### src/rtl/mem_if_pkg.sv
// Shared widths, FSM state encoding and command codes for the memory-port arbiter.
package mem_if_pkg;
  localparam int ADDR_W = 28;
  localparam int LINE_W = 256;

  typedef enum logic [1:0] {IDLE, ISSUE, RESP} state_t;

  localparam logic CMD_RD = 1'b0;
  localparam logic CMD_WR = 1'b1;
endpackage

### src/rtl/arb_prio_pick.sv
// Fixed-priority winner select for two requesters with a starvation guard:
// after MAX_SKIP contended losses the low-priority requester is forced to win.
module arb_prio_pick #(
  parameter int PRIO_PORT = 1,
  parameter int MAX_SKIP  = 4,
  localparam int SKIP_W   = $clog2(MAX_SKIP + 1)
) (
  input  logic              clk,
  input  logic              rst_n,
  input  logic [1:0]        req,
  input  logic              grant_en,
  output logic              winner,
  output logic [SKIP_W-1:0] skip_cnt
);

  localparam logic HI = 1'(PRIO_PORT);
  localparam logic LO = ~HI;

  logic starved;

  assign starved = (skip_cnt == SKIP_W'(MAX_SKIP));

  always_comb begin
    winner = HI;
    case (req)
      2'b01:   winner = 1'b0;
      2'b10:   winner = 1'b1;
      2'b11:   winner = starved ? LO : HI;
      default: winner = HI;
    endcase
  end

  // Only a contended loss counts as a skip; any grant to the low-priority side clears it.
  always_ff @(posedge clk) begin
    if (!rst_n) begin
      skip_cnt <= '0;
    end else if (grant_en && (req != 2'b00)) begin
      if (winner == LO)
        skip_cnt <= '0;
      else if ((req == 2'b11) && !starved)
        skip_cnt <= skip_cnt + 1'b1;
    end
  end

endmodule

### src/rtl/mem_port_arbiter.sv
// Two-client (Icache=0, Dcache=1) arbiter in front of the DDR2 controller port:
// one line request in flight, one-cycle ready pulse back, sticky MC timeout flag.
module mem_port_arbiter
  import mem_if_pkg::*;
#(
  parameter int PRIO_PORT = 1,
  parameter int MAX_SKIP  = 4,
  parameter int TIMEOUT   = 255
) (
  input  logic              clk,
  input  logic              rst_n,
  input  logic [ADDR_W-1:0] c0_addr,
  input  logic [LINE_W-1:0] c0_data_wr,
  input  logic              c0_rw,
  input  logic              c0_valid,
  output logic              c0_ready,
  input  logic [ADDR_W-1:0] c1_addr,
  input  logic [LINE_W-1:0] c1_data_wr,
  input  logic              c1_rw,
  input  logic              c1_valid,
  output logic              c1_ready,
  output logic [LINE_W-1:0] c_data_rd,
  output logic [ADDR_W-1:0] mc_addr,
  output logic [LINE_W-1:0] mc_data_wr,
  output logic              mc_rw,
  output logic              mc_valid,
  input  logic              mc_ready,
  input  logic [LINE_W-1:0] mc_data_rd,
  output logic              error
);

  localparam int SKIP_W = $clog2(MAX_SKIP + 1);

  state_t            state;
  state_t            state_nxt;
  logic              grant_en;
  logic              win;
  logic              gnt;
  logic [7:0]        tmo_cnt;
  logic [SKIP_W-1:0] skip_cnt;

  arb_prio_pick #(
    .PRIO_PORT (PRIO_PORT),
    .MAX_SKIP  (MAX_SKIP)
  ) u_pick (
    .clk      (clk),
    .rst_n    (rst_n),
    .req      ({c1_valid, c0_valid}),
    .grant_en (grant_en),
    .winner   (win),
    .skip_cnt (skip_cnt)
  );

  always_ff @(posedge clk) begin
    if (!rst_n) state <= IDLE;
    else        state <= state_nxt;
  end

  always_comb begin
    state_nxt = state;
    grant_en  = 1'b0;
    case (state)
      IDLE: begin
        if (c0_valid || c1_valid) begin
          grant_en  = 1'b1;
          state_nxt = ISSUE;
        end
      end
      ISSUE:   if (mc_ready) state_nxt = RESP;
      RESP:    state_nxt = IDLE;
      default: state_nxt = IDLE;
    endcase
  end

  always_ff @(posedge clk) begin
    if (!rst_n) begin
      mc_addr    <= '0;
      mc_data_wr <= '0;
      mc_rw      <= CMD_RD;
      mc_valid   <= 1'b0;
      c_data_rd  <= '0;
      c0_ready   <= 1'b0;
      c1_ready   <= 1'b0;
      gnt        <= 1'b0;
      tmo_cnt    <= '0;
      error      <= 1'b0;
    end else begin
      case (state)
        IDLE: begin
          if (grant_en) begin
            mc_addr    <= win ? c1_addr    : c0_addr;
            mc_data_wr <= win ? c1_data_wr : c0_data_wr;
            mc_rw      <= win ? c1_rw      : c0_rw;
            mc_valid   <= 1'b1;
            gnt        <= win;
            tmo_cnt    <= '0;
          end
        end
        ISSUE: begin
          // Counter saturates; error only flags, the MC is still waited on.
          if (tmo_cnt != '1)
            tmo_cnt <= tmo_cnt + 8'd1;
          if (tmo_cnt >= 8'(TIMEOUT - 1))
            error <= 1'b1;
          if (mc_ready) begin
            mc_valid  <= 1'b0;
            c_data_rd <= mc_data_rd;
            c0_ready  <= ~gnt;
            c1_ready  <= gnt;
          end
        end
        RESP: begin
          c0_ready <= 1'b0;
          c1_ready <= 1'b0;
        end
        default: ;
      endcase
    end
  end

  a_skip_bound: assert property (@(posedge clk) disable iff (!rst_n)
    skip_cnt <= SKIP_W'(MAX_SKIP));

endmodule
### config.mk
export PLATFORM = ihp-sg13g2
export DESIGN_NAME = mem_port_arbiter
export DESIGN_NICKNAME = d
export VERILOG_FILES = /design/src/rtl/mem_if_pkg.sv /design/src/rtl/arb_prio_pick.sv /design/src/rtl/mem_port_arbiter.sv
export SDC_FILE = /design/constraint.sdc
export NUM_CORES = 1
export LEC_CHECK = 0
export ABC_CLOCK_PERIOD_IN_PS = 1140
export BUFFER_PORTS_ARGS = -buffer_cell sg13g2_buf_2
export CORE_AREA = 25 25 447 450
export CTS_CLUSTER_SIZE = 7
export DETAILED_ROUTE_END_ITERATION = 8
export DIE_AREA = 0 0 472 475
export PLACE_DENSITY = 0.67
export SYNTH_ARGS = -nofsm -noshare
export SYNTH_HDL_FRONTEND = slang
export SYNTH_SLANG_ARGS = --single-unit
### constraint.sdc
create_clock -name clk -period 1.14 [get_ports clk]
set_clock_uncertainty 0.05 [all_clocks]
set_input_delay 0.114 -clock clk [delete_from_list [all_inputs] [get_ports clk]]
set_output_delay 0.114 -clock clk [all_outputs]
set_load 0.05 [all_outputs]
### ihp-sg13g2_excerpts/config.mk
# Excerpt of ihp-sg13g2/config.mk
# A value set with ?= is a default, which the design's own settings replace.
export DONT_USE_CELLS += \
sg13g2_lgcp_1 \
sg13g2_sighold \
sg13g2_slgcp_1 \
sg13g2_dfrbp_2
export CORE_MARGIN ?= 17.5
export PLACE_DENSITY ?= 0.65
export MIN_ROUTING_LAYER    ?= Metal2
export MAX_ROUTING_LAYER    ?= Metal5
### ihp-sg13g2_excerpts/tech.lef
# Excerpt of ihp-sg13g2/lef/sg13g2_tech.lef
LAYER Metal2
  TYPE ROUTING ;
  DIRECTION VERTICAL ;
  PITCH 0.48 ;
  WIDTH 0.20 ;
END Metal2
LAYER Metal3
  TYPE ROUTING ;
  DIRECTION HORIZONTAL ;
  PITCH 0.42 ;
  WIDTH 0.20 ;
END Metal3
LAYER Metal4
  TYPE ROUTING ;
  DIRECTION VERTICAL ;
  PITCH 0.48 ;
  WIDTH 0.20 ;
END Metal4
LAYER Metal5
  TYPE ROUTING ;
  DIRECTION HORIZONTAL ;
  PITCH 0.42 ;
  WIDTH 0.20 ;
END Metal5
# Excerpt of ihp-sg13g2/lef/sg13g2_stdcell.lef
SITE CoreSite
  CLASS CORE ;
  SIZE 0.48 BY 3.78 ;
END CoreSite
### ihp-sg13g2_excerpts/setRC.tcl
# Excerpt of ihp-sg13g2/setRC.tcl
# Resistance in kohm and capacitance in pF, per um of wire. Final timing uses extracted values instead.
set_layer_rc -layer Metal2 -resistance 2.53519E-03 -capacitance 1.69121E-04
set_layer_rc -layer Metal3 -resistance 1.54329E-03 -capacitance 1.82832E-04
set_layer_rc -layer Metal4 -resistance 6.31424E-04 -capacitance 1.66454E-04
set_layer_rc -layer Metal5 -resistance 6.84051E-04 -capacitance 8.57431E-05
set_wire_rc -signal -resistance 2.07259E-03 -capacitance 1.73072E-04
set_wire_rc -clock -resistance 2.48603E-03 -capacitance 1.44812E-04
### ihp-sg13g2_excerpts/cells.lib
/* Parts of the Liberty data used for synthesis and timing (excerpt, values as in the source).
   Cells: for some kinds of gate, the type with the most total area after synthesis of run 1. It
   also covers part of the worst setup path after layout of run 1. Some of that path's arcs have
   their delay table, with only the index points near the path's slews and loads. Of an arc's
   conditions, only those that set its delay on the path are kept. The other tables are samples, cut
   to their first index points. Everything else is left out. */
/* ihp-sg13g2/lib/sg13g2_stdcell_typ_1p20V_25C.lib */
library (sg13g2_stdcell_typ_1p20V_25C) {
  delay_model : table_lookup;
  capacitive_load_unit (1,pf);
  leakage_power_unit : "1pW";
  time_unit : "1ns";
  voltage_unit : "1V";
  nom_temperature : 25;
  nom_voltage : 1.2;
  operating_conditions (sg13g2_stdcell_typ_1p20V_25C) {
    process : 1;
    temperature : 25;
    voltage : 1.2;
  }
  lu_table_template (TIMING_DELAY_7x7ds1) {
    variable_1 : input_net_transition;
    variable_2 : total_output_net_capacitance;
  }
  power_lut_template (passive_POWER_7x1ds1) {
    variable_1 : input_transition_time;
  }
  cell (sg13g2_a21oi_1) {
    area : 9.072;
    cell_leakage_power : 114.477;
    pin (Y) {
      direction : "output";
      function : "!((A1*A2)+B1)";
    }
    pin (A1) {
      direction : "input";
      capacitance : 0.00301392;
    }
    pin (A2) {
      direction : "input";
      capacitance : 0.00304949;
    }
    pin (B1) {
      direction : "input";
      capacitance : 0.00287829;
    }
  }
  cell (sg13g2_and2_1) {
    area : 9.072;
    cell_leakage_power : 137.61;
    pin (X) {
      direction : "output";
      function : "(A*B)";
      timing () {
        related_pin : "B";
        timing_sense : positive_unate;
        timing_type : combinational;
        cell_rise (TIMING_DELAY_7x7ds1) {
          index_1 ("0.0186, 0.0966, 0.174");
          index_2 ("0.001, 0.0234, 0.039");
          values ( \
            "0.0708644, 0.139707, 0.183297", \
            "0.101782, 0.171414, 0.21506", \
            "0.12286, 0.19369, 0.237393" \
          );
        }
      }
    }
    pin (A) {
      direction : "input";
      capacitance : 0.00254256;
    }
    pin (B) {
      direction : "input";
      capacitance : 0.00253612;
    }
  }
  cell (sg13g2_buf_1) {
    area : 7.2576;
    pin (X) {
      direction : "output";
      function : "A";
      timing () {
        related_pin : "A";
        timing_sense : positive_unate;
        timing_type : combinational;
        cell_rise (TIMING_DELAY_7x7ds1) {
          index_1 ("0.0186, 0.0966");
          index_2 ("0.001, 0.0234");
          values ( \
            "0.0497009, 0.115315", \
            "0.0829743, 0.149228" \
          );
        }
      }
    }
    pin (A) {
      direction : "input";
      capacitance : 0.00226339;
    }
  }
  cell (sg13g2_dfrbpq_1) {
    area : 48.9888;
    cell_leakage_power : 510.516;
    pin (Q) {
      direction : "output";
      function : "IQ";
      timing () {
        related_pin : "CLK";
        timing_sense : non_unate;
        timing_type : rising_edge;
        cell_rise (TIMING_DELAY_7x7ds1) {
          index_1 ("0.0186, 0.0966");
          index_2 ("0.001, 0.0234");
          values ( \
            "0.156312, 0.221556", \
            "0.193883, 0.259702" \
          );
        }
      }
    }
    pin (CLK) {
      direction : "input";
      capacitance : 0.00276968;
      internal_power () {
        rise_power (passive_POWER_7x1ds1) {
          index_1 ("0.0186, 0.0966");
          values ( \
            "0.0110468, 0.0106605" \
          );
        }
      }
    }
    pin (D) {
      direction : "input";
      capacitance : 0.00141962;
    }
    pin (RESET_B) {
      direction : "input";
      capacitance : 0.00508666;
    }
    ff (IQ,IQN) {
      clear : "RESET_B'";
      clocked_on : "CLK";
      next_state : "D";
    }
  }
  cell (sg13g2_mux2_1) {
    area : 18.144;
    cell_leakage_power : 246.339;
    pin (X) {
      direction : "output";
      function : "(!S*A0)+(S*A1)";
      timing () {
        related_pin : "S";
        timing_sense : negative_unate;
        timing_type : combinational;
        when : "(A0 * !A1)";
        cell_rise (TIMING_DELAY_7x7ds1) {
          index_1 ("0.0186, 0.0966");
          index_2 ("0.001, 0.0234");
          values ( \
            "0.115562, 0.184804", \
            "0.148863, 0.218209" \
          );
        }
      }
    }
    pin (A0) {
      direction : "input";
      capacitance : 0.00278055;
    }
    pin (A1) {
      direction : "input";
      capacitance : 0.00288461;
    }
    pin (S) {
      direction : "input";
      capacitance : 0.00505031;
    }
  }
  cell (sg13g2_nand2_2) {
    area : 10.8864;
    pin (Y) {
      direction : "output";
      function : "!(A*B)";
      timing () {
        related_pin : "A";
        timing_sense : negative_unate;
        timing_type : combinational;
        cell_fall (TIMING_DELAY_7x7ds1) {
          index_1 ("0.0186, 0.0966");
          index_2 ("0.001, 0.0468");
          values ( \
            "0.027759, 0.128487", \
            "0.0486642, 0.169885" \
          );
        }
      }
    }
    pin (A) {
      direction : "input";
      capacitance : 0.00559162;
    }
    pin (B) {
      direction : "input";
      capacitance : 0.00571313;
    }
  }
  cell (sg13g2_o21ai_1) {
    area : 9.072;
    cell_leakage_power : 126.64;
    pin (Y) {
      direction : "output";
      function : "!((A1+A2)*B1)";
    }
    pin (A1) {
      direction : "input";
      capacitance : 0.00337155;
    }
    pin (A2) {
      direction : "input";
      capacitance : 0.0033406;
    }
    pin (B1) {
      direction : "input";
      capacitance : 0.00320963;
    }
  }
}
## Cells and area after synthesis of run 1, for the excerpt's cell types

Cells by type:

| library cell | count | total area (µm²) |
|---|---|---|
| dfrbpq_1 | 559 | 27384.7 |
| o21ai_1 | 578 | 5243.6 |
| and2_1 | 543 | 4926.1 |
| a21oi_1 | 530 | 4808.2 |
| mux2_1 | 256 | 4644.9 |
| buf_1 | 118 | 856.4 |
| nand2_2 | 1 | 10.9 |
| types not in the excerpt (23) | 302 | 4697.3 |
| all cells | 2887 | 52572.1 |

## Cell delays on the worst setup path of the routed design of run 1

Loads are pin plus wire capacitance. Wire resistance can move a delay away from a plain table lookup.

| launch | value |
|---|---|
| path type | register to register |
| clock arrival at the launching flip-flop | 0.3415 ns |

Arc by arc:

| library cell | pins | edge in and out | wire delay to the input (ns) | input slew (ns) | load (pF) | cell delay (ns) | output arrival (ns) |
|---|---|---|---|---|---|---|---|
| dfrbpq_1 | CLK->Q | rise->rise | 0.0000 | 0.0229 | 0.0086 | 0.1807 | 0.5222 |
| buf_1 | A->X | rise->rise | 0.0000 | 0.0449 | 0.0065 | 0.0770 | 0.5992 |
| nor2b_2 | B_N->Y | rise->rise | 0.0000 | 0.0361 | 0.0114 | 0.1177 | 0.7169 |
| nand2_2 | A->Y | rise->fall | 0.0001 | 0.0649 | 0.0134 | 0.0707 | 0.7878 |
| buf_8 | A->X | fall->fall | 0.0001 | 0.0571 | 0.1128 | 0.1161 | 0.9040 |
| buf_16 | A->X | fall->fall | 0.0029 | 0.0600 | 0.0432 | 0.0902 | 0.9971 |
| buf_16 | A->X | fall->fall | 0.0006 | 0.0250 | 0.1322 | 0.0870 | 1.0848 |
| buf_16 | A->X | fall->fall | 0.0040 | 0.0410 | 0.0668 | 0.0853 | 1.1741 |
| mux2_1 | S->X | fall->rise | 0.0005 | 0.0282 | 0.0098 | 0.1468 | 1.3214 |
| and2_1 | B->X | rise->rise | 0.0002 | 0.0563 | 0.0119 | 0.1194 | 1.4410 |

| at the end point | value |
|---|---|
| data arrival time | 1.4412 ns |
| required time | 1.3142 ns |
| setup slack | -0.1270 ns |

==> metrics.log, run 1 <==
INFO  metric drt_drc_violations_left = 0
INFO  metric cts-buffers-inserted = 97
INFO  metric clock_latency = 0.34 ns
INFO  metric n_tap_cell = 0
INFO  metric detailedRoute.firstIterationViolations = 3919
INFO  metric hpwlAfterDp = 197 mm
INFO  metric power.leakage = 6.27 uW
INFO  metric synth_sequential_area_ratio = 52.1%
INFO  metric antenna_found_initial = 5
INFO  metric tritoncts = done
INFO  metric detailedPlace.worstSlack = -0.337 ns
INFO  metric layout_worst_path_cycle_share = 111%
INFO  metric cts_buffer_depth = 3
INFO  metric holdCritPathClass = in2reg
INFO  metric initial_standard_cell_utilization_of_the_core = 29.5%
INFO  metric peakVddDrop = approximately 27 mV
INFO  metric first_global_vias = roughly 36000
INFO  metric period_minus_slack = 1.27 ns
INFO  metric cell_area_power_density = 652 nW/um^2
INFO  metric finalHoldViolations = 0
INFO  metric drive_gt1_share = about 37%
INFO  metric finalWeightedCongestion = 0.727
INFO  metric netlist_instances = 2887
INFO  metric port-buffer-count = roughly 1400
INFO  metric fin_cells = ~6100
INFO  metric critical_path_peak_fanout = 8
INFO  metric synth.ff_latch_count = approximately 560
INFO  metric grt-ovfl-total = 0
INFO  metric placement_rows = 112
INFO  metric violated_checks = fanout limit, setup timing
INFO  metric route.detailed.vias_per_inst = 6.17
INFO  metric cts-htree-levels = 4
INFO  metric die_height = 475 um
INFO  metric power = 63400 uW
INFO  metric flow.area_growth_from_synthesis = 85.0%
INFO  metric dr_vias = 37642
INFO  metric cts_root_buf = buf_16
INFO  metric coreArea = roughly 180000 um^2
INFO  metric cts_sinks = 559
INFO  metric fmax = 789 MHz
INFO  metric grt_max_degree = 17
INFO  metric design.final.nets = 6928
INFO  metric setup_tns = -15.63 ns
INFO  metric global_route.usage.total = 14.9%
INFO  metric fanout_violations = 1
INFO  metric max_cap_violations = 0
INFO  metric route.metal3.wl = 108 mm
INFO  metric clk_pin_slew_worst_paths = 0.03 ns
INFO  metric required = 1.31 ns
INFO  metric worst_slew_pin_slew = 0.222 ns
INFO  metric die_width = around 470 um
INFO  metric wl = 278 mm
INFO  metric synthesis.area = 52600 um^2
INFO  metric sort_of_element_at_the_end_of_the_critical_path = flip-flop
INFO  metric first_pass_grt_wire_length = 356 mm
INFO  metric unrepaired_setup_endpoints_after_global_routing = yes
INFO  metric layout_setup_ws = -0.127 ns
INFO  metric netlist-cell-type-count = 30
INFO  metric startpoint_type = flip-flop
INFO  metric route.antenna.remaining_nets = 0
INFO  metric maxSlewHeadroom = 91.2%
INFO  metric yosys_warnings = 1
INFO  metric design.portCount = 1376
INFO  metric status = finished, violations left
INFO  metric synth.avg_cell_area = 18.2 um^2
INFO  metric drt-metal2-wl = 133 mm
INFO  metric finalSetupViolations = 368
INFO  metric maxSlewViolCount = 0
INFO  metric route.metal4.wl = between 30 and 40 mm
INFO  metric drt-pass1-iter-count = 5
INFO  metric fp.dieArea = between 200000 and 250000 um^2
INFO  metric data_arrival_time_of_the_critical_path = 1.44 ns
INFO  metric wl_per_cell = 45.5 um
INFO  metric path_class = reg2reg
INFO  metric placedCellCount = a little over 5000
-- cell families (layout without fill, tap and decap cells) --
kind of cell	Yosys count	after routing	synth area share [%]
compound gates	1169	1169	20.8
xor+xnor	4	4	0.110
buf+inv	311	2962	8.02
flops	559	559	52.1
mux	256	256	8.84
other cells	1	564	0.0138
simple gates	587	587	10.2
-- placed cells by master, fill, tap and decap left out --
cell,n
a21o_1,1
a21o_2,1
a21oi_1,290
a21oi_2,295
a22oi_1,4
and2_1,542
and2_2,1
and4_1,3
antennanp,5
buf_1,227
buf_16,245
buf_2,1479
buf_4,53
buf_8,142
dfrbpq_1,557
dfrbpq_2,2
dlygate4sd3_1,804
inv_1,11
inv_2,1
mux2_1,256
nand2_1,4
nand2_2,2
nand2b_1,3
nand2b_2,2
nand3_1,6
nand3b_1,3
nand4_1,2
nor2_1,12
nor2_2,2
nor2b_1,2
nor2b_2,2
nor3_2,1
o21ai_1,578
tiehi,559
xor2_1,4
-- final timing paths --
check             slack (ns)  cells after the start           start              to
setup / recovery       -0.13                      9        state[0]  c_data_rd[141]
hold / removal          0.03                      4  c0_data_wr[61]  mc_data_wr[61]
setup reg to reg       -0.13                      9        state[0]  c_data_rd[141]
hold reg to reg         0.25                      2           error           error
-- synthesized netlist by cell type, drive strengths merged --
cell | instances | area (um^2)
a21o | 2 | 25.4
and4 | 3 | 43.5
mux2 | 256 | 4640
nand3b | 3 | 38.1
nand2 | 6 | 47.2
tiehi | 1 | 7.26
nor2 | 14 | 109
xor2 | 4 | 58.1
o21ai | 578 | 5240
inv | 11 | 61.7
nand4 | 2 | 21.8
and2 | 543 | 4930
nor2b | 4 | 43.5
dfrbpq | 559 | 27400
nand2b | 5 | 50.8
nor3 | 1 | 9.07
a21oi | 585 | 5610
buf | 300 | 4150
nand3 | 6 | 54.4
a22oi | 4 | 43.4
-- cell type report --
class,count,area (um^2)
inverter,11,61.7
antenna,5,27.2
fill,8736,81200
tie,559,4060
timing repair buffer,2853,39000
clock inverter,1,5.44
multi-input combinational,2016,22300
sequential,559,27400
clock buffer,97,4400
-- worst max-delay path: stages (launching register included) --
cell	delay [ns]
dfrbpq_1	0.18
buf_1	0.08
nor2b_2	0.12
nand2_2	0.07
buf_8	0.12
buf_16	0.09
buf_16	0.09
buf_16	0.09
mux2_1	0.15
and2_1	0.12
-- timing repair --
item | CTS | global route
resized for setup | 383 | 286
setup endpoints to repair | 475 | 545
gates cloned | 0 | 0
hold buffers | 804 | 0
setup buffers | 27 | 60
hold endpoints to repair | 544 | 0
pin swaps | 76 | 87
-- per-stage QoR --
stage	hold slack (ns)	cell area, um^2	utilization [%]
after global routing	0.0248	97300	54.5
after floorplan	0.171	56600	-
after detailed placement	0.240	72900	40.9
after global placement	0.238	72800	40.8
after CTS	0.000121	93900	52.6
final	0.0306	97300	54.5
-- routing by layer --
layer | track usage (%) | vias to the layer above | part of all wire, %
Metal5 | 0.313 | - | 0.75
Metal2 | 36.4 | 18060 | 48
Metal3 | 21.2 | 3084 | 39
Metal4 | 3.51 | 107 | 12
Metal1 | - | 16391 | -
-- where the power goes --
group / total (uW) / switching, uW / internal (uW)
sequential: 29200 / 706 / 28500
clock: 19100 / 6780 / 12400
combinational: 15100 / 8100 / 6950
-- flip-flops by register name, summed over array words and instances, names as in the netlist --
register         cells
c1_ready             1
c0_ready             1
state                2
error                1
mc_rw                1
mc_valid             1
mc_data_wr         256
gnt                  1
u_pick.skip_cnt      3
mc_addr             28
c_data_rd          256
tmo_cnt              8
(Power assumes the default switching activity.)
==> run 2, diff against run 1 <==
--- a/config.mk
+++ b/config.mk
@@ -5,13 +5,14 @@
 export SDC_FILE = /design/constraint.sdc
 export NUM_CORES = 1
 export LEC_CHECK = 0
-export ABC_CLOCK_PERIOD_IN_PS = 1140
+export ABC_CLOCK_PERIOD_IN_PS = 1250
 export BUFFER_PORTS_ARGS = -buffer_cell sg13g2_buf_2
-export CORE_AREA = 25 25 447 450
+export CORE_AREA = 25 25 446 449
 export CTS_CLUSTER_SIZE = 7
 export DETAILED_ROUTE_END_ITERATION = 8
-export DIE_AREA = 0 0 472 475
-export PLACE_DENSITY = 0.67
+export DIE_AREA = 0 0 471 474
+export PLACE_DENSITY = 0.65
+export SETUP_SLACK_MARGIN = 0.3
 export SYNTH_ARGS = -nofsm -noshare
 export SYNTH_HDL_FRONTEND = slang
 export SYNTH_SLANG_ARGS = --single-unit
==> constraint.sdc (replaced) <==
create_clock -name clk -period 1.25 [get_ports clk]
set_clock_uncertainty 0.05 [all_clocks]
set_input_delay 0.125 -clock clk [delete_from_list [all_inputs] [get_ports clk]]
set_output_delay 0.125 -clock clk [all_outputs]
set_load 0.05 [all_outputs]
==> run 2 against run 1 <==
The flow still finishes with violations (fanout limit, setup timing); combinational power decreased by 15%; sequential cell count is the same; register-to-register slack better by 0.09 ns; wire length is 8.1% lower; clock power down 9%; power is 10% lower; first-iteration DRC count decreased by 8.3%; worst setup slack gained 0.089 ns; critical path depth fell by 1; largest power group unchanged.
==> metrics.log, run 2 (synthesized netlist as in run 1, its figures left out) <==
INFO  metric design.final.nets = 6795 (-1.9%)
INFO  metric wl = 255 mm (-8.1%)
INFO  metric layout_worst_path_cycle_share = 103% (-8.1 points)
INFO  metric layout_setup_ws = -0.0382 ns (+0.0888 ns)
INFO  metric data_arrival_time_of_the_critical_path = 1.46 ns (+0.02 ns)
INFO  metric grt-ovfl-total = 0 (unchanged)
INFO  metric route.detailed.vias_per_inst = 6.03 (-2.2%)
INFO  metric clk_pin_slew_worst_paths = 0.02 ns (about the same)
INFO  metric drt-pass1-iter-count = 5 (unchanged)
INFO  metric port-buffer-count = 1375 (unchanged)
INFO  metric tritoncts = done
INFO  metric holdCritStartpoint = c0_data_wr[103]
INFO  metric finalWeightedCongestion = 0.715 (-1.6%)
INFO  metric timing.hold.worst_path_depth = 4 (unchanged)
INFO  metric r2r_end = c_data_rd[131]
INFO  metric holdCritPathClass = in2reg
INFO  metric setup_tns = -0.0840 ns (+15.55 ns)
INFO  metric slowest_stage = dfrbpq_2
INFO  metric first_pass_grt_wire_length = 331 mm (-6.9%)
INFO  metric max_cap_violations = 0 (unchanged)
INFO  metric fanout_violations = 1 (unchanged)
INFO  metric initial_standard_cell_utilization_of_the_core = 29.8% (+0.33 points)
INFO  metric hpwlAfterDp = 190 mm (-3.8%)
INFO  metric required = 1.42 ns (+0.11 ns)
INFO  metric n_tap_cell = 0 (unchanged)
INFO  metric violated_checks = fanout limit, setup timing
INFO  metric maxSlewViolCount = 0 (unchanged)
INFO  metric drive_gt1_share = 34.0% (-2.6 points)
INFO  metric cts-buffers-inserted = 97 (unchanged)
INFO  metric fmax = 776 MHz (-1.6%)
INFO  metric coreArea = 176000 um^2 (-1.1%)
INFO  metric detailedRoute.firstIterationViolations = 3595 (-8.3%)
INFO  metric cell_area_power_density = 606 nW/um^2 (-7.1%)
INFO  metric unrepaired_setup_endpoints_after_global_routing = yes
INFO  metric maxSlewHeadroom = 91.4% (+0.27 points)
INFO  metric antenna_found_initial = 5 (unchanged)
INFO  metric reg2reg_slack = -0.04 ns (+0.09 ns)
INFO  metric dr_vias = 35992 (-4.4%)
INFO  metric drt-metal2-wl = 126 mm (-5.9%)
INFO  metric period_minus_slack = 1.29 ns (+0.0212 ns)
INFO  metric power.leakage = 6.25 uW (-0.44%)
INFO  metric commonest_non_fill_non_tap_cell_in_the_layout = buf_2
INFO  metric timing.critical_path.buf_inv = 4 (-1)
INFO  metric power = 56900 uW (-10%)
INFO  metric worstReg2RegStart = state[1]
INFO  metric flow.area_growth_from_synthesis = 78.6%
INFO  metric global_route.usage.total = 13.8% (-1.1 points)
INFO  metric min_to = mc_data_wr[103]
INFO  metric cts_root_buf = buf_16
INFO  metric route.antenna.remaining_nets = 0 (unchanged)
INFO  metric path_class = reg2reg
INFO  metric peakVddDrop = 20.2 mV (-25%)
INFO  metric wl_per_cell = 42.8 um (-6.0%)
INFO  metric worst_slew_pin_slew = 0.215 ns (-0.00666 ns)
INFO  metric final_cell_mix = 1457 x buf_2, 730 x dlygate4sd3_1, 578 x o21ai_1, 559 x tiehi, 556 x dfrbpq_1
INFO  metric finalHoldViolations = 0 (unchanged)
INFO  metric die_width = 471 um (-0.21%)
INFO  metric route.metal3.wl = 105 mm (-3.5%)
INFO  metric drt_drc_violations_left = 0 (unchanged)
INFO  metric cts_buffer_depth = 3 (unchanged)
INFO  metric route.metal4.wl = 23.7 mm (-30%)
INFO  metric top_regs = c_data_rd: 256 flops, mc_data_wr: 256 flops, mc_addr: 28 flops
INFO  metric cpPeakStageDelay = 0.19 ns (about the same)
INFO  metric finalSetupViolations = 6 (-98%)
INFO  metric design.portCount = 1376 (unchanged)
INFO  metric cts-htree-levels = 4 (unchanged)
INFO  metric grt_max_degree = 17 (unchanged)
INFO  metric startpoint_type = flip-flop
INFO  metric critical_path.cell_chain = buf_8 > nor2b_2 > nand2_2 > buf_8 > buf_16 > buf_16 > mux2_1 > and2_2
INFO  metric status = finished, violations left
INFO  metric critical_path_depth = 8 (-1)
INFO  metric clock_latency = 0.34 ns (about the same)
INFO  metric fp.dieArea = 223000 um^2 (-0.42%)
INFO  metric cp_top_family = buffers and inverters
INFO  metric first_global_vias = 34547 (-3.8%)
INFO  metric worstRegToRegCells = 8 (-1)
INFO  metric critical_path_peak_fanout = 7 (-1)
INFO  metric die_height = 474 um (-0.21%)
INFO  metric placement_rows = 111 (-0.89%)
INFO  metric sort_of_element_at_the_end_of_the_critical_path = flip-flop
INFO  metric cts_sinks = 559 (unchanged)
[run 2: cell count changes in the layout (fill, tap and decap cells not counted), moves of 13 or more]
cell / previous run / this run
a21oi_2: 295 / 165
a21oi_1: 290 / 420
buf_2: 1479 / 1457
buf_4: 53 / 40
buf_8: 142 / 120
buf_16: 245 / 232
dlygate4sd3_1: 804 / 730
[run 2: stage by stage]
step / std cells / cell area, um^2 / setup WS, ns / util [%] / hold slack (ns)
4_1_cts: 5933 / 91600 / -0.0132 / 51.9 / 0.0000542
6_report: 5966 / 93900 / -0.0382 / 53.2 / 0.0391
3_3_place_gp: 5057 / 71500 / -0.104 / 40.5 / 0.231
2_1_floorplan: 3445 / 57500 / 0.130 / - / 0.182
3_5_place_dp: 5064 / 71600 / -0.299 / 40.6 / 0.234
5_1_grt: 5966 / 93900 / -0.104 / 53.2 / -0.00604
[run 2: area by class of cell]
class                           instances  area, um^2
Antenna cell                            3        16.3
Clock buffer                           97        4400
Clock inverter                          1        5.44
Fill cell                            8959       82500
Inverter                               11        61.7
Multi-Input combinational cell       2016       21600
Sequential cell                       559       27400
Tie cell                              559        4060
Timing Repair Buffer                 2720       36400
[run 2: per-layer routing]
metal / GRT usage, % / share of wire (%) / vias to the layer above
Metal5: 0.0996 / 0.58 / -
Metal1: - / - / 16123
Metal4: 2.22 / 9.3 / 98
Metal3: 20.6 / 41 / 2448
Metal2: 33.7 / 49 / 17323
[run 2: power breakdown]
group | switching (uW) | internal, uW
logic | 6940 | 5950
clock network | 6110 | 11300
registers | 618 | 26000
total | 13700 | 43200
[run 2: repair_timing]
item / 4_1_cts / 5_1_grt
hold buffers: 726 / 4
setup buffers: 45 / 26
setup endpoints to repair: 869 / 984
endpoints found under the hold margin: 544 / 4
pin swaps: 77 / 47
gates resized for setup: 312 / 186
[run 2: how the worst max path moves through the flow]
stage / start / endpoint / slack, ns
final: state[1] / c_data_rd[131] / -0.04
after global routing: state[1] / mc_data_wr[131] / -0.10
after CTS: u_pick.skip_cnt[1] / mc_data_wr[58] / -0.01
after detailed placement: c1_valid / mc_data_wr[58] / -0.30
after global placement: c0_valid / mc_data_wr[113] / -0.10
after floorplan: state[0] / c_data_rd[157] / 0.13
[run 2: worst reg2reg max path, stage delays in order, from the launching register on]
cell and delay [ns]:
dfrbpq_2 0.19, buf_8 0.07, nor2b_2 0.06, nand2_2 0.15
buf_8 0.16, buf_16 0.11, buf_16 0.08, mux2_1 0.17
and2_2 0.14
